`src/rtl/alu_arbiter.sv`:
```
// Two-requester round-robin front end for one shared combinational ALU.
// One operation in flight: accept, execute one cycle, hold the response.
module alu_arbiter #(
    parameter int WIDTH = 32,
    parameter int CNT_W = 16
) (
    input  logic             clk,
    input  logic             rst_n,

    input  logic             r0_valid,
    output logic             r0_ready,
    input  logic [2:0]       r0_cs,
    input  logic [WIDTH-1:0] r0_x1,
    input  logic [WIDTH-1:0] r0_x2,
    input  logic [6:0]       r0_funct7,
    input  logic [2:0]       r0_funct3,
    output logic             r0_rsp_valid,
    input  logic             r0_rsp_ready,
    output logic [WIDTH-1:0] r0_rsp_data,
    output logic             r0_rsp_zero,

    input  logic             r1_valid,
    output logic             r1_ready,
    input  logic [2:0]       r1_cs,
    input  logic [WIDTH-1:0] r1_x1,
    input  logic [WIDTH-1:0] r1_x2,
    input  logic [6:0]       r1_funct7,
    input  logic [2:0]       r1_funct3,
    output logic             r1_rsp_valid,
    input  logic             r1_rsp_ready,
    output logic [WIDTH-1:0] r1_rsp_data,
    output logic             r1_rsp_zero,

    output logic [2:0]       alu_cs,
    output logic [WIDTH-1:0] alu_x1,
    output logic [WIDTH-1:0] alu_x2,
    output logic [6:0]       alu_funct7,
    output logic [2:0]       alu_funct3,
    input  logic [WIDTH-1:0] alu_out,
    input  logic             alu_zero,

    output logic             busy,
    output logic [CNT_W-1:0] op_count
);

    typedef enum logic [1:0] {
        IDLE = 2'd0,
        EXEC = 2'd1,
        RESP = 2'd2
    } state_t;

    typedef struct packed {
        logic [2:0]       cs;
        logic [WIDTH-1:0] x1;
        logic [WIDTH-1:0] x2;
        logic [6:0]       funct7;
        logic [2:0]       funct3;
    } op_t;

    state_t           state;
    state_t           state_nxt;
    op_t              op_q;
    op_t              op_sel;
    logic             grant_q;
    logic             last_grant;
    logic [WIDTH-1:0] res_data;
    logic             res_zero;
    logic             win0;
    logic             win1;
    logic             accept;
    logic             rsp_done;

    // Round-robin winner; a tie goes to the requester not served last.
    always_comb begin
        win0 = 1'b0;
        win1 = 1'b0;
        unique case (1'b1)
            r0_valid && r1_valid: begin
                win0 = last_grant;
                win1 = !last_grant;
            end
            r0_valid && !r1_valid: win0 = 1'b1;
            !r0_valid && r1_valid: win1 = 1'b1;
            default: ;
        endcase
    end

    // Handshake decode, operand mux and next state.
    always_comb begin
        state_nxt    = state;
        r0_ready     = 1'b0;
        r1_ready     = 1'b0;
        r0_rsp_valid = 1'b0;
        r1_rsp_valid = 1'b0;
        accept       = 1'b0;
        rsp_done     = 1'b0;
        op_sel       = '{cs: r0_cs, x1: r0_x1, x2: r0_x2,
                         funct7: r0_funct7, funct3: r0_funct3};
        if (win1) begin
            op_sel = '{cs: r1_cs, x1: r1_x1, x2: r1_x2,
                       funct7: r1_funct7, funct3: r1_funct3};
        end
        unique case (state)
            IDLE: begin
                r0_ready = win0;
                r1_ready = win1;
                accept   = win0 || win1;
                if (accept) state_nxt = EXEC;
            end
            EXEC: state_nxt = RESP;
            RESP: begin
                r0_rsp_valid = !grant_q;
                r1_rsp_valid = grant_q;
                rsp_done     = grant_q ? r1_rsp_ready : r0_rsp_ready;
                if (rsp_done) state_nxt = IDLE;
            end
            default: state_nxt = IDLE;
        endcase
    end

    // State register.
    always_ff @(posedge clk or negedge rst_n) begin
        if (!rst_n) state <= IDLE;
        else        state <= state_nxt;
    end

    // Operand and grant capture on accept; held until the next accept.
    always_ff @(posedge clk or negedge rst_n) begin
        if (!rst_n) begin
            op_q       <= '0;
            grant_q    <= 1'b0;
            last_grant <= 1'b1;
        end else if (accept) begin
            op_q       <= op_sel;
            grant_q    <= win1;
            last_grant <= win1;
        end
    end

    // Result capture at the end of the single execute cycle.
    always_ff @(posedge clk or negedge rst_n) begin
        if (!rst_n) begin
            res_data <= '0;
            res_zero <= 1'b0;
        end else if (state == EXEC) begin
            res_data <= alu_out;
            res_zero <= alu_zero;
        end
    end

    // Completed-operation counter, bumped on each response handshake.
    always_ff @(posedge clk or negedge rst_n) begin
        if (!rst_n)        op_count <= '0;
        else if (rsp_done) op_count <= op_count + 1'b1;
    end

    assign alu_cs      = op_q.cs;
    assign alu_x1      = op_q.x1;
    assign alu_x2      = op_q.x2;
    assign alu_funct7  = op_q.funct7;
    assign alu_funct3  = op_q.funct3;

    assign r0_rsp_data = res_data;
    assign r0_rsp_zero = res_zero;
    assign r1_rsp_data = res_data;
    assign r1_rsp_zero = res_zero;

    assign busy        = (state != IDLE);

endmodule
```
`config.mk`:
```
export PLATFORM = ihp-sg13g2
export DESIGN_NAME = alu_arbiter
export DESIGN_NICKNAME = d
export VERILOG_FILES = /design/src/rtl/alu_arbiter.sv
export SDC_FILE = /design/constraint.sdc
export NUM_CORES = 1
export LEC_CHECK = 0
export ABC_AREA = 0
export BUFFER_PORTS_ARGS = -buffer_cell sg13g2_buf_1
export CAP_MARGIN = 40
export CORE_UTILIZATION = 49
export DETAILED_ROUTE_END_ITERATION = 8
export MAX_ROUTING_LAYER = Metal4
export PLACE_DENSITY = 0.84
export SYNTH_ARGS = -nofsm -noshare
export SYNTH_HDL_FRONTEND = slang
export SYNTH_SLANG_ARGS = --single-unit
```
`constraint.sdc`:
```
create_clock -name clk -period 1.6 [get_ports clk]
set_input_delay 0.08 -clock clk [delete_from_list [all_inputs] [get_ports clk]]
set_output_delay 0.08 -clock clk [all_outputs]
set_load 0.02 [all_outputs]
```
==> results.sh, run 1 <==
export IMPL_top_layer="Metal4"
export IMPL_fin_crit_sh=0.951
export IMPL_clock_sinks=130
export IMPL_n_fill_cell=665
export IMPL_r2r_start="state[0]$_DFFE_PN0P_"
export IMPL_port_buffer_count=356
export IMPL_ys_ff_latch=130
export IMPL_die_x_um=182
export IMPL_power_density_mw_per_mm2=974
export IMPL_report_final_slew_viol_count=0
export IMPL_drt_metal2_wl_um=19900
export IMPL_clkTransAtPathRegs_ns=0.03
export IMPL_synth_cells=506
export IMPL_r2r_cells=7
export IMPL_hp_class="in2reg"
export IMPL_path_max_fanout=8
export IMPL_worstSetupStartpointType="flip-flop"
export IMPL_grtUsageTotal=0.206
export IMPL_leakagePower_nw=443
export IMPL_route_detailed_drc=0
export IMPL_wl_per_cell_um=34.5
export IMPL_yosys_warnings=1
export IMPL_ys_top_cells_by_area="dfrbpq_1 (60%), mux2_1 (12%), a22oi_1 (6.0%), o21ai_1 (5.2%), inv_1 (3.2%)"
export IMPL_hp_start="r1_x1[10]"
export IMPL_syn_avg_cell_area_sq_um=21.0
export IMPL_min_to="alu_x1[10]$_DFFE_PN0P_"
export IMPL_htreeDepth=5
export IMPL_grt_first_pass_wirelength_um=54300
export IMPL_criticalPathCategory="reg2reg"
export IMPL_hold_viol=0
export IMPL_wl_metal4_um=3370
export IMPL_maxCapViolations=0
export IMPL_vias=6536
export IMPL_vdd_ir_drop_max_mv=25.0
export IMPL_dieHeight_um=182
export IMPL_status="finished, violations left"
export IMPL_drv_fanout=1
export IMPL_clk_path_buf_depth=3
export IMPL_grt_pass1_vias=6548
export IMPL_worst_r2r_endpoint="alu_x2[19]$_DFFE_PN0P_"
export IMPL_violations="fanout limit"
export IMPL_antenna_left=0
export IMPL_grt_max_degree=17
export IMPL_start_util=0.503
export IMPL_yosysSeqAreaShare=0.600
export IMPL_root_buffer="buf_8"
export IMPL_insertion_delay_ns=0.36
export IMPL_tightest_slew_ns=0.322
export IMPL_worst_slack_ns=0.0782
export IMPL_n_tap_cell=0
export IMPL_rows=38
export IMPL_slew_headroom=0.871
export IMPL_synth_top_area_cell="dfrbpq_1"
export IMPL_fmax_ghz=0.657
export IMPL_hold_ws_ns=0.0133
export IMPL_syn_nets=699
export IMPL_netlist_area_sq_mm=0.0106
export IMPL_cp_required_ns=1.83
export IMPL_numCtsBuffers=49
export IMPL_hold_path_cell_count=3
export IMPL_antenna_found_initial=0
export IMPL_dpl_hpwl_um=22300
export IMPL_dp_slack_ns=0.338
export IMPL_post_route_min_period_ns=1.52
export IMPL_grt_overflow_total=0
export IMPL_skew_ns=0.00584
export IMPL_routed_wl_um=37400
export IMPL_drt_initial_drc_count=586
export IMPL_ios=357
export IMPL_synthDistinctLibCells=28
export IMPL_finalNetCount=1278
export IMPL_fin_setup_tns_ns=0
export IMPL_grt_setup_unrepaired="yes"
export IMPL_syn_to_final_growth_pct=62.2
export IMPL_finalSetupViolCount=0
export IMPL_synth_top_cell_area_share=0.600
export IMPL_drt_first_pass_iters=5
export IMPL_coreArea_sq_mm=0.0211
export IMPL_wl_metal3_um=14200
export IMPL_globalplace_congestion=0.785
export IMPL_die_area_sq_mm=0.0332
export IMPL_endpoint_kind="flip-flop"
export IMPL_drive_above_1_share=0.0710
export IMPL_ys_flop_type="dfrbpq_1"
export IMPL_r2r_setup_slack_ns=0.08
export IMPL_routed_via_density=6.02
export IMPL_cts_tree="done"
export IMPL_arrival_ns=1.75
export IMPL_num_antenna_cells=0
-- flip-flops by register name, indices dropped and copies added, names as in the netlist --
register	count
alu_funct7	7
r0_rsp_data	32
state	2
r0_rsp_zero	1
alu_cs	3
alu_funct3	3
op_count	16
alu_x1	32
last_grant	1
alu_x2	32
grant_q	1
-- worst max path at each step --
stage	from	to	depth (start not counted)
4_1_cts	state[0]$_DFFE_PN0P_	alu_x2[19]$_DFFE_PN0P_	7
3_3_place_gp	state[0]$_DFFE_PN0P_	alu_x2[14]$_DFFE_PN0P_	6
5_1_grt	state[0]$_DFFE_PN0P_	alu_cs[2]$_DFFE_PN0P_	7
3_5_place_dp	state[0]$_DFFE_PN0P_	alu_x2[14]$_DFFE_PN0P_	6
6_report	state[0]$_DFFE_PN0P_	alu_x2[19]$_DFFE_PN0P_	7
2_1_floorplan	op_count[2]$_DFFE_PN0P_	op_count[12]$_DFFE_PN0P_	6
-- synth_stat cells (all sizes together), types with 2 or more instances --
cell / number
a22oi: 59
and2: 2
and3: 2
and4: 2
buf: 68
dfrbpq: 130
inv: 63
mux2: 70
nand2: 6
nand2b: 3
nand3: 7
nand4: 3
nor2b: 4
nor3: 5
o21ai: 61
xnor2: 12
xor2: 4
-- cell usage in the layout (no fill, tap or decap), drive strengths merged, types with 3 or more instances in the layout --
cell,count
a22oi,59
mux2,70
buf,481
nor2b,4
nand2b,3
nand4,3
dlygate4sd3,164
nand3,7
xor2,4
dfrbpq,130
xnor2,12
nand2,6
nor3,5
inv,65
o21ai,61
-- routing by layer --
metal,vias to the layer above,global-route usage
Metal5,-,-
Metal4,0,0.0276
Metal3,405,0.191
Metal2,3153,0.402
Metal1,2978,-
-- power breakdown --
part | switching [mW] | internal (mW)
combinational | 3.07 | 2.43
sequential | 0.635 | 6.44
clock | 1.24 | 2.96
-- through the flow --
step / cell area, sq um / total power [mW] / instances / utilization
finish: 17200 / 16.8 / 1085 / 0.816
floorplan: 10600 / 10.1 / 506 / -
detailed placement: 13000 / 11.5 / 867 / 0.614
global placement: 13000 / 11.4 / 867 / 0.614
CTS: 17100 / 16.4 / 1082 / 0.813
global route: 17200 / 17.4 / 1085 / 0.816
-- critical path, cell delays in order (launching register included) --
cell and delay [ns]:
dfrbpq_1 0.19, or2_2 0.18, a21oi_1 0.11, buf_8 0.11, buf_1 0.10, buf_2 0.15
o21ai_1 0.11, dlygate4sd3_1 0.43
-- cell type report --
type | count | area, sq um | share of cell area
inverter | 63 | 343 | 0.0199
sequential | 130 | 6370 | 0.370
clock inverter | 2 | 10.9 | 0.000632
clock buffer | 49 | 1500 | 0.0874
multi-input combinational | 245 | 3100 | 0.180
timing repair buffer | 596 | 5890 | 0.342
-- what timing repair did --
item                                   4_1_cts  5_1_grt
hold buffers                               164        0
gates resized for setup                      0       18
setup endpoints to repair                    0       48
setup buffers                                0        3
endpoints found under the hold margin       99        0
-- kinds of logic after synthesis --
family,after synthesis,synth area share
AO/OA/AOI/OAI,122,0.115
XOR/XNOR,16,0.0219
buffers and inverters,131,0.109
flip-flops,130,0.600
multiplexers,70,0.120
AND/OR/NAND/NOR,37,0.0349
Power figures use the tool's default switching activity.
==> inputs of run 2 (changes only) <==
--- a/config.mk
+++ b/config.mk
@@ -5,10 +5,11 @@
 export SDC_FILE = /design/constraint.sdc
 export NUM_CORES = 1
 export LEC_CHECK = 0
-export ABC_AREA = 0
+export ABC_AREA = 1
 export BUFFER_PORTS_ARGS = -buffer_cell sg13g2_buf_1
 export CAP_MARGIN = 40
 export CORE_UTILIZATION = 49
+export CTS_BUF_LIST = sg13g2_buf_4 sg13g2_buf_8 sg13g2_buf_16
 export DETAILED_ROUTE_END_ITERATION = 8
 export MAX_ROUTING_LAYER = Metal4
 export PLACE_DENSITY = 0.84
==> results.sh, run 2 <==
export IMPL_status="finished, violations left"
export IMPL_violations="fanout limit"
export IMPL_tightest_slew_ns=0.265
export IMPL_slowest_stage="dlygate4sd3_1"
export IMPL_antenna_found_initial=0
export IMPL_synth_comb_area_leader="compound AO/OA/AOI/OAI gates"
export IMPL_post_route_min_period_ns=1.53
export IMPL_fin_crit_sh=0.955
export IMPL_antenna_left=0
export IMPL_routed_wl_um=42300
export IMPL_drt_initial_drc_count=626
export IMPL_synth_cells=549
export IMPL_skew_ns=0.00902
export IMPL_hold_viol=0
export IMPL_netlist_area_sq_mm=0.0103
export IMPL_yosys_warnings=1
export IMPL_worst_slack_ns=0.0727
export IMPL_netlist_top_cells_count="dfrbpq_1 (130), o21ai_1 (97), inv_1 (74)"
export IMPL_wl_per_cell_um=36.6
export IMPL_grtUsageTotal=0.236
export IMPL_fin_setup_tns_ns=0
export IMPL_ys_ff_latch=130
export IMPL_die_x_um=180
export IMPL_hp_class="in2reg"
export IMPL_synth_compound_area_frac=0.151
export IMPL_arrival_ns=1.74
export IMPL_mostFrequentLayoutCells="buf_1 (409), dlygate4sd3_1 (187), dfrbpq_1 (130)"
export IMPL_yosysSeqAreaShare=0.619
export IMPL_cp_cell_sequence="nor2_2 > inv_1 > nor2_2 > buf_4 > buf_2 > buf_2 > a22oi_1 > dlygate4sd3_1 > o21ai_1"
export IMPL_start_util=0.509
export IMPL_dieHeight_um=180
export IMPL_synthMuxAreaShare=0.0600
export IMPL_fmax_ghz=0.655
export IMPL_yosys_area_share_simple=0.0625
export IMPL_vdd_ir_drop_max_mv=11.3
export IMPL_criticalPathCategory="reg2reg"
export IMPL_grt_max_degree=17
export IMPL_power_density_mw_per_mm2=977
export IMPL_drv_fanout=1
export IMPL_endpoint_kind="flip-flop"
export IMPL_num_antenna_cells=0
export IMPL_clock_sinks=130
export IMPL_grt_first_pass_wirelength_um=60100
export IMPL_grt_pass1_vias=7096
export IMPL_hold_ws_ns=0.00511
export IMPL_die_area_sq_mm=0.0324
export IMPL_maxCapViolations=0
export IMPL_n_tap_cell=0
export IMPL_globalplace_congestion=0.803
export IMPL_drt_first_pass_iters=5
export IMPL_report_final_slew_viol_count=0
export IMPL_cpPeakStageDelay_ns=0.42
export IMPL_syn_nets=742
export IMPL_cts_tree="done"
export IMPL_routed_via_density=6.36
export IMPL_root_buffer="buf_8"
export IMPL_clkTransAtPathRegs_ns=0.02
export IMPL_path_max_fanout=8
export IMPL_dp_slack_ns=0.297
export IMPL_synth_top_cell_area_share=0.619
export IMPL_ios=357
export IMPL_dpl_hpwl_um=22800
export IMPL_coreArea_sq_mm=0.0202
export IMPL_vias=7351
export IMPL_numCtsBuffers=49
export IMPL_finalSetupViolCount=0
export IMPL_insertion_delay_ns=0.36
export IMPL_grt_overflow_total=0
export IMPL_route_detailed_drc=0
export IMPL_slew_headroom=0.894
export IMPL_syn_avg_cell_area_sq_um=18.7
export IMPL_critPathTopFamily="buffers and inverters"
export IMPL_ys_top_cells_by_area="dfrbpq_1 (62%), o21ai_1 (8.6%), a22oi_1 (6.2%), mux2_1 (6.0%), inv_1 (3.9%)"
export IMPL_leakagePower_nw=377
export IMPL_ys_flop_type="dfrbpq_1"
export IMPL_clk_path_buf_depth=3
export IMPL_drive_above_1_share=0.0744
export IMPL_htreeDepth=5
export IMPL_worst_path_buf_inv=5
export IMPL_final_common_cell="buf_1"
export IMPL_synth_top_area_cell="dfrbpq_1"
export IMPL_synth_most_common_cell="dfrbpq_1"
export IMPL_cp_required_ns=1.81
export IMPL_synthDistinctLibCells=26
export IMPL_finalNetCount=1349
export IMPL_p_total_mw=17.2
export IMPL_port_buffer_count=356
export IMPL_worstSetupStartpointType="flip-flop"
export IMPL_synth_xor_area_share=0.0198
export IMPL_syn_to_final_growth_pct=71.3
export IMPL_rows=37
-- run 2: cell types whose count changed in the layout (fill, tap and decap cells not counted), moves of 4 or more --
cell	delta
o21ai_1	+36
mux2_1	-35
dlygate4sd3_1	+23
nand2_1	+22
nand2b_1	+16
inv_1	+10
buf_4	+4
nor2_1	+4
-- run 2: report_power, final --
part           internal, mW  switching, mW  total, mW
Sequential             6.47          0.692       7.16
Combinational          2.35           3.47       5.82
Clock                  2.96           1.27       4.24
-- run 2: per-layer routing --
metal,vias to the layer above,GRT usage,routed length (um),part of all wire
Metal1,3145,-,-,-
Metal2,3561,0.440,20200,0.48
Metal3,645,0.235,17400,0.41
Metal4,0,0.0336,4720,0.11
Metal5,-,-,0,0
-- run 2: layout make-up --
| class | count | area, sq um |
|---|---|---|
| clock buffer | 49 | 1500 |
| inverter | 75 | 412 |
| timing repair buffer | 620 | 6300 |
| sequential | 130 | 6370 |
| clock inverter | 2 | 10.9 |
| fill | 539 | 2590 |
| multi-input combinational | 280 | 3030 |
-- run 2: logic make-up after synthesis --
kind of cell,count (synthesis)
AOI/OAI and AO/OA,159
buffers and inverters,139
DFF,130
and+or+nand+nor,73
muxes,34
xor gates and xnor gates,14
-- run 2: per-stage QoR --
stage,utilization,instance area (sq um),cells
6_report,0.872,17600,1156
5_1_grt,0.872,17600,1156
4_1_cts,0.867,17500,1152
3_5_place_dp,0.641,13000,914
3_3_place_gp,0.641,12900,913
2_1_floorplan,-,10300,549
-- run 2: worst min-delay path, delay by kind of cell --
family                 cells  cell delay [ns]
and+or+nand+nor            1             0.05
AOI/OAI and AO/OA          2             0.10
buffers and inverters      2             0.09
-- run 2: worst paths after layout --
kind / startpoint / to / cells past startpoint / slack (ns)
setup reg to reg: state[0]$_DFFE_PN0P_ / alu_x2[25]$_DFFE_PN0P_ / 9 / 0.07
hold reg to reg: op_count[15]$_DFFE_PN0P_ / op_count[15]$_DFFE_PN0P_ / 1 / 0.28
hold / removal: r0_valid / last_grant$_DFFE_PN1P_ / 5 / 0.005
max in group asynchronous: rst_n / alu_x1[19]$_DFFE_PN0P_ / 3 / 0.99
min in group asynchronous: rst_n / alu_x2[20]$_DFFE_PN0P_ / 2 / 0.23
setup / recovery: state[0]$_DFFE_PN0P_ / alu_x2[25]$_DFFE_PN0P_ / 9 / 0.07
-- run 2: timing repair --
action / in CTS / in global routing
hold endpoints to repair: 111 / 0
gates resized for setup: 0 / 22
endpoints found under the setup margin: 0 / 56
hold buffers: 187 / 0
setup buffers: 0 / 4
==> inputs of run 3 (changes only) <==
--- a/config.mk
+++ b/config.mk
@@ -6,13 +6,14 @@
 export NUM_CORES = 1
 export LEC_CHECK = 0
 export ABC_AREA = 1
-export BUFFER_PORTS_ARGS = -buffer_cell sg13g2_buf_1
 export CAP_MARGIN = 40
 export CORE_UTILIZATION = 49
 export CTS_BUF_LIST = sg13g2_buf_4 sg13g2_buf_8 sg13g2_buf_16
 export DETAILED_ROUTE_END_ITERATION = 8
+export DONT_BUFFER_PORTS = 1
+export HOLD_SLACK_MARGIN = 0.06
 export MAX_ROUTING_LAYER = Metal4
-export PLACE_DENSITY = 0.84
+export PLACE_DENSITY = 0.64
 export SYNTH_ARGS = -nofsm -noshare
 export SYNTH_HDL_FRONTEND = slang
 export SYNTH_SLANG_ARGS = --single-unit
==> constraint.sdc (replaced) <==
create_clock -name clk -period 1.6 [get_ports clk]
set_input_delay 0.08 -clock clk [delete_from_list [all_inputs] [get_ports clk]]
set_output_delay 0.08 -clock clk [all_outputs]
set_load 0.1 [all_outputs]
==> results.sh, run 3 (synthesis results as in run 2) <==
export IMPL_status="finished, violations left"
export IMPL_violations="fanout limit, setup timing"
export IMPL_criticalPathCategory="reg2reg"
export IMPL_grtUsageTotal=0.169
export IMPL_htreeDepth=5
export IMPL_hp_class="in2reg"
export IMPL_maxCapViolations=0
export IMPL_root_buffer="buf_8"
export IMPL_drive_above_1_share=0.118
export IMPL_final_util=0.788
export IMPL_insertion_delay_ns=0.36
export IMPL_worstSetupStartpointType="flip-flop"
export IMPL_coreArea_sq_mm=0.0202
export IMPL_drt_initial_drc_count=718
export IMPL_tightest_slew_ns=0.493
export IMPL_fin_area_sq_mm=0.0159
export IMPL_hold_ws_ns=0.218
export IMPL_globalplace_congestion=0.778
export IMPL_power_density_mw_per_mm2=1360
export IMPL_clkTransAtPathRegs_ns=0.03
export IMPL_mostFrequentLayoutCells="dlygate4sd3_1 (195), dfrbpq_1 (130), buf_1 (127)"
export IMPL_combPwrFrac=0.456
export IMPL_n_tap_cell=0
export IMPL_p_total_mw=21.7
export IMPL_die_area_sq_mm=0.0324
export IMPL_worst_r2r_endpoint="alu_x1[5]$_DFFE_PN0P_"
export IMPL_clock_sinks=130
export IMPL_dpl_hpwl_um=19200
export IMPL_report_final_slew_viol_count=0
export IMPL_drv_fanout=3
export IMPL_pwr_share_clk=0.194
export IMPL_clk_path_buf_depth=3
export IMPL_num_antenna_cells=0
export IMPL_vias=6113
export IMPL_syn_to_final_growth_pct=54.9
export IMPL_antenna_left=0
export IMPL_path_max_fanout=6
export IMPL_p_int_mw=11.3
export IMPL_grt_overflow_total=0
export IMPL_leakagePower_nw=467
export IMPL_finalNetCount=1097
export IMPL_fin_crit_sh=1.06
export IMPL_wl_per_cell_um=39.4
export IMPL_start_util=0.509
export IMPL_skew_ns=0.00381
export IMPL_arrival_ns=1.92
export IMPL_routed_via_density=6.76
export IMPL_dp_slack_ns=0.237
export IMPL_final_common_cell="dlygate4sd3_1"
export IMPL_fin_setup_tns_ns=-0.100
export IMPL_cp_required_ns=1.83
export IMPL_worst_slack_ns=-0.0913
export IMPL_ios=357
export IMPL_slew_headroom=0.803
export IMPL_endpoint_kind="flip-flop"
export IMPL_grt_pass1_vias=5524
export IMPL_routed_wl_um=35700
export IMPL_hp_start="alu_out[19]"
export IMPL_fmax_ghz=0.591
export IMPL_place_area_sq_mm=0.0111
export IMPL_route_detailed_drc=0
export IMPL_antenna_found_initial=0
export IMPL_port_buffer_count=0
export IMPL_grt_first_pass_wirelength_um=44000
export IMPL_n_fill_cell=624
export IMPL_hold_viol=0
export IMPL_net_switching_power_mw=10.3
export IMPL_startpoint="last_grant$_DFFE_PN1P_"
export IMPL_r2r_cells=8
export IMPL_r2r_setup_slack_ns=-0.09
export IMPL_cp_endpoint="alu_x1[5]$_DFFE_PN0P_"
export IMPL_drt_first_pass_iters=5
export IMPL_rows=37
export IMPL_vdd_ir_drop_max_mv=16.6
export IMPL_finalSetupViolCount=2
export IMPL_numCtsBuffers=49
export IMPL_r2r_start="last_grant$_DFFE_PN1P_"
export IMPL_grt_max_degree=131
export IMPL_placed_cells=651
export IMPL_cts_tree="done"
export IMPL_die_x_um=180
export IMPL_dieHeight_um=180
export IMPL_switching_share=0.477
export IMPL_final_cells=904
export IMPL_post_route_min_period_ns=1.69
export IMPL_pwr_share_seq=0.350
## run 3: how the worst min path moves through the flow
stage                                              to  slack [ns]  cells past startpoint
after CTS                     op_count[7]$_DFFE_PN0P_       -0.15                      0
final                     r0_rsp_data[19]$_DFFE_PN0P_        0.22                      2
after global placement    r0_rsp_data[22]$_DFFE_PN0P_        0.21                      1
after floorplan                 alu_cs[0]$_DFFE_PN0P_        0.18                      0
after global routing      r0_rsp_data[19]$_DFFE_PN0P_        0.19                      2
after detailed placement  r0_rsp_data[27]$_DFFE_PN0P_        0.21                      1
## run 3: timing repair
action / CTS / global route
hold buffers: 141 / 56
setup buffers: 0 / 5
hold endpoints to repair: 244 / 120
resized for setup: 0 / 10
setup endpoints to repair: 0 / 17
## run 3: critical path, cell delays in order (launching register included)
cell	delay, ns
dfrbpq_1	0.19
o21ai_1	0.15
buf_2	0.16
buf_1	0.17
buf_1	0.19
nand2b_1	0.12
o21ai_1	0.07
dlygate4sd3_1	0.42
o21ai_1	0.08
## run 3: power by group through the flow
stage	clock, mW	combinational [mW]	sequential [mW]
2_1_floorplan	0	3.41	11.8
3_3_place_gp	0	8.89	7.48
3_5_place_dp	0	8.96	7.52
4_1_cts	4.19	9.36	7.51
5_1_grt	4.39	10.2	7.68
6_report	4.20	9.88	7.59
## run 3: area by class of cell
type / instances / area [sq um] / area share
Clock buffer: 49 / 1500 / 0.0944
Timing Repair Buffer: 368 / 4610 / 0.289
Multi-Input combinational cell: 280 / 3020 / 0.190
Inverter: 75 / 415 / 0.0261
Sequential cell: 130 / 6370 / 0.400
Clock inverter: 2 / 10.9 / 0.000683
## run 3: routing by layer
metal,global-route usage,wire length (um),vias up
Metal1,-,-,2630
Metal2,0.325,18200,3028
Metal3,0.172,14100,455
Metal4,0.00797,3350,0
Metal5,-,0,-
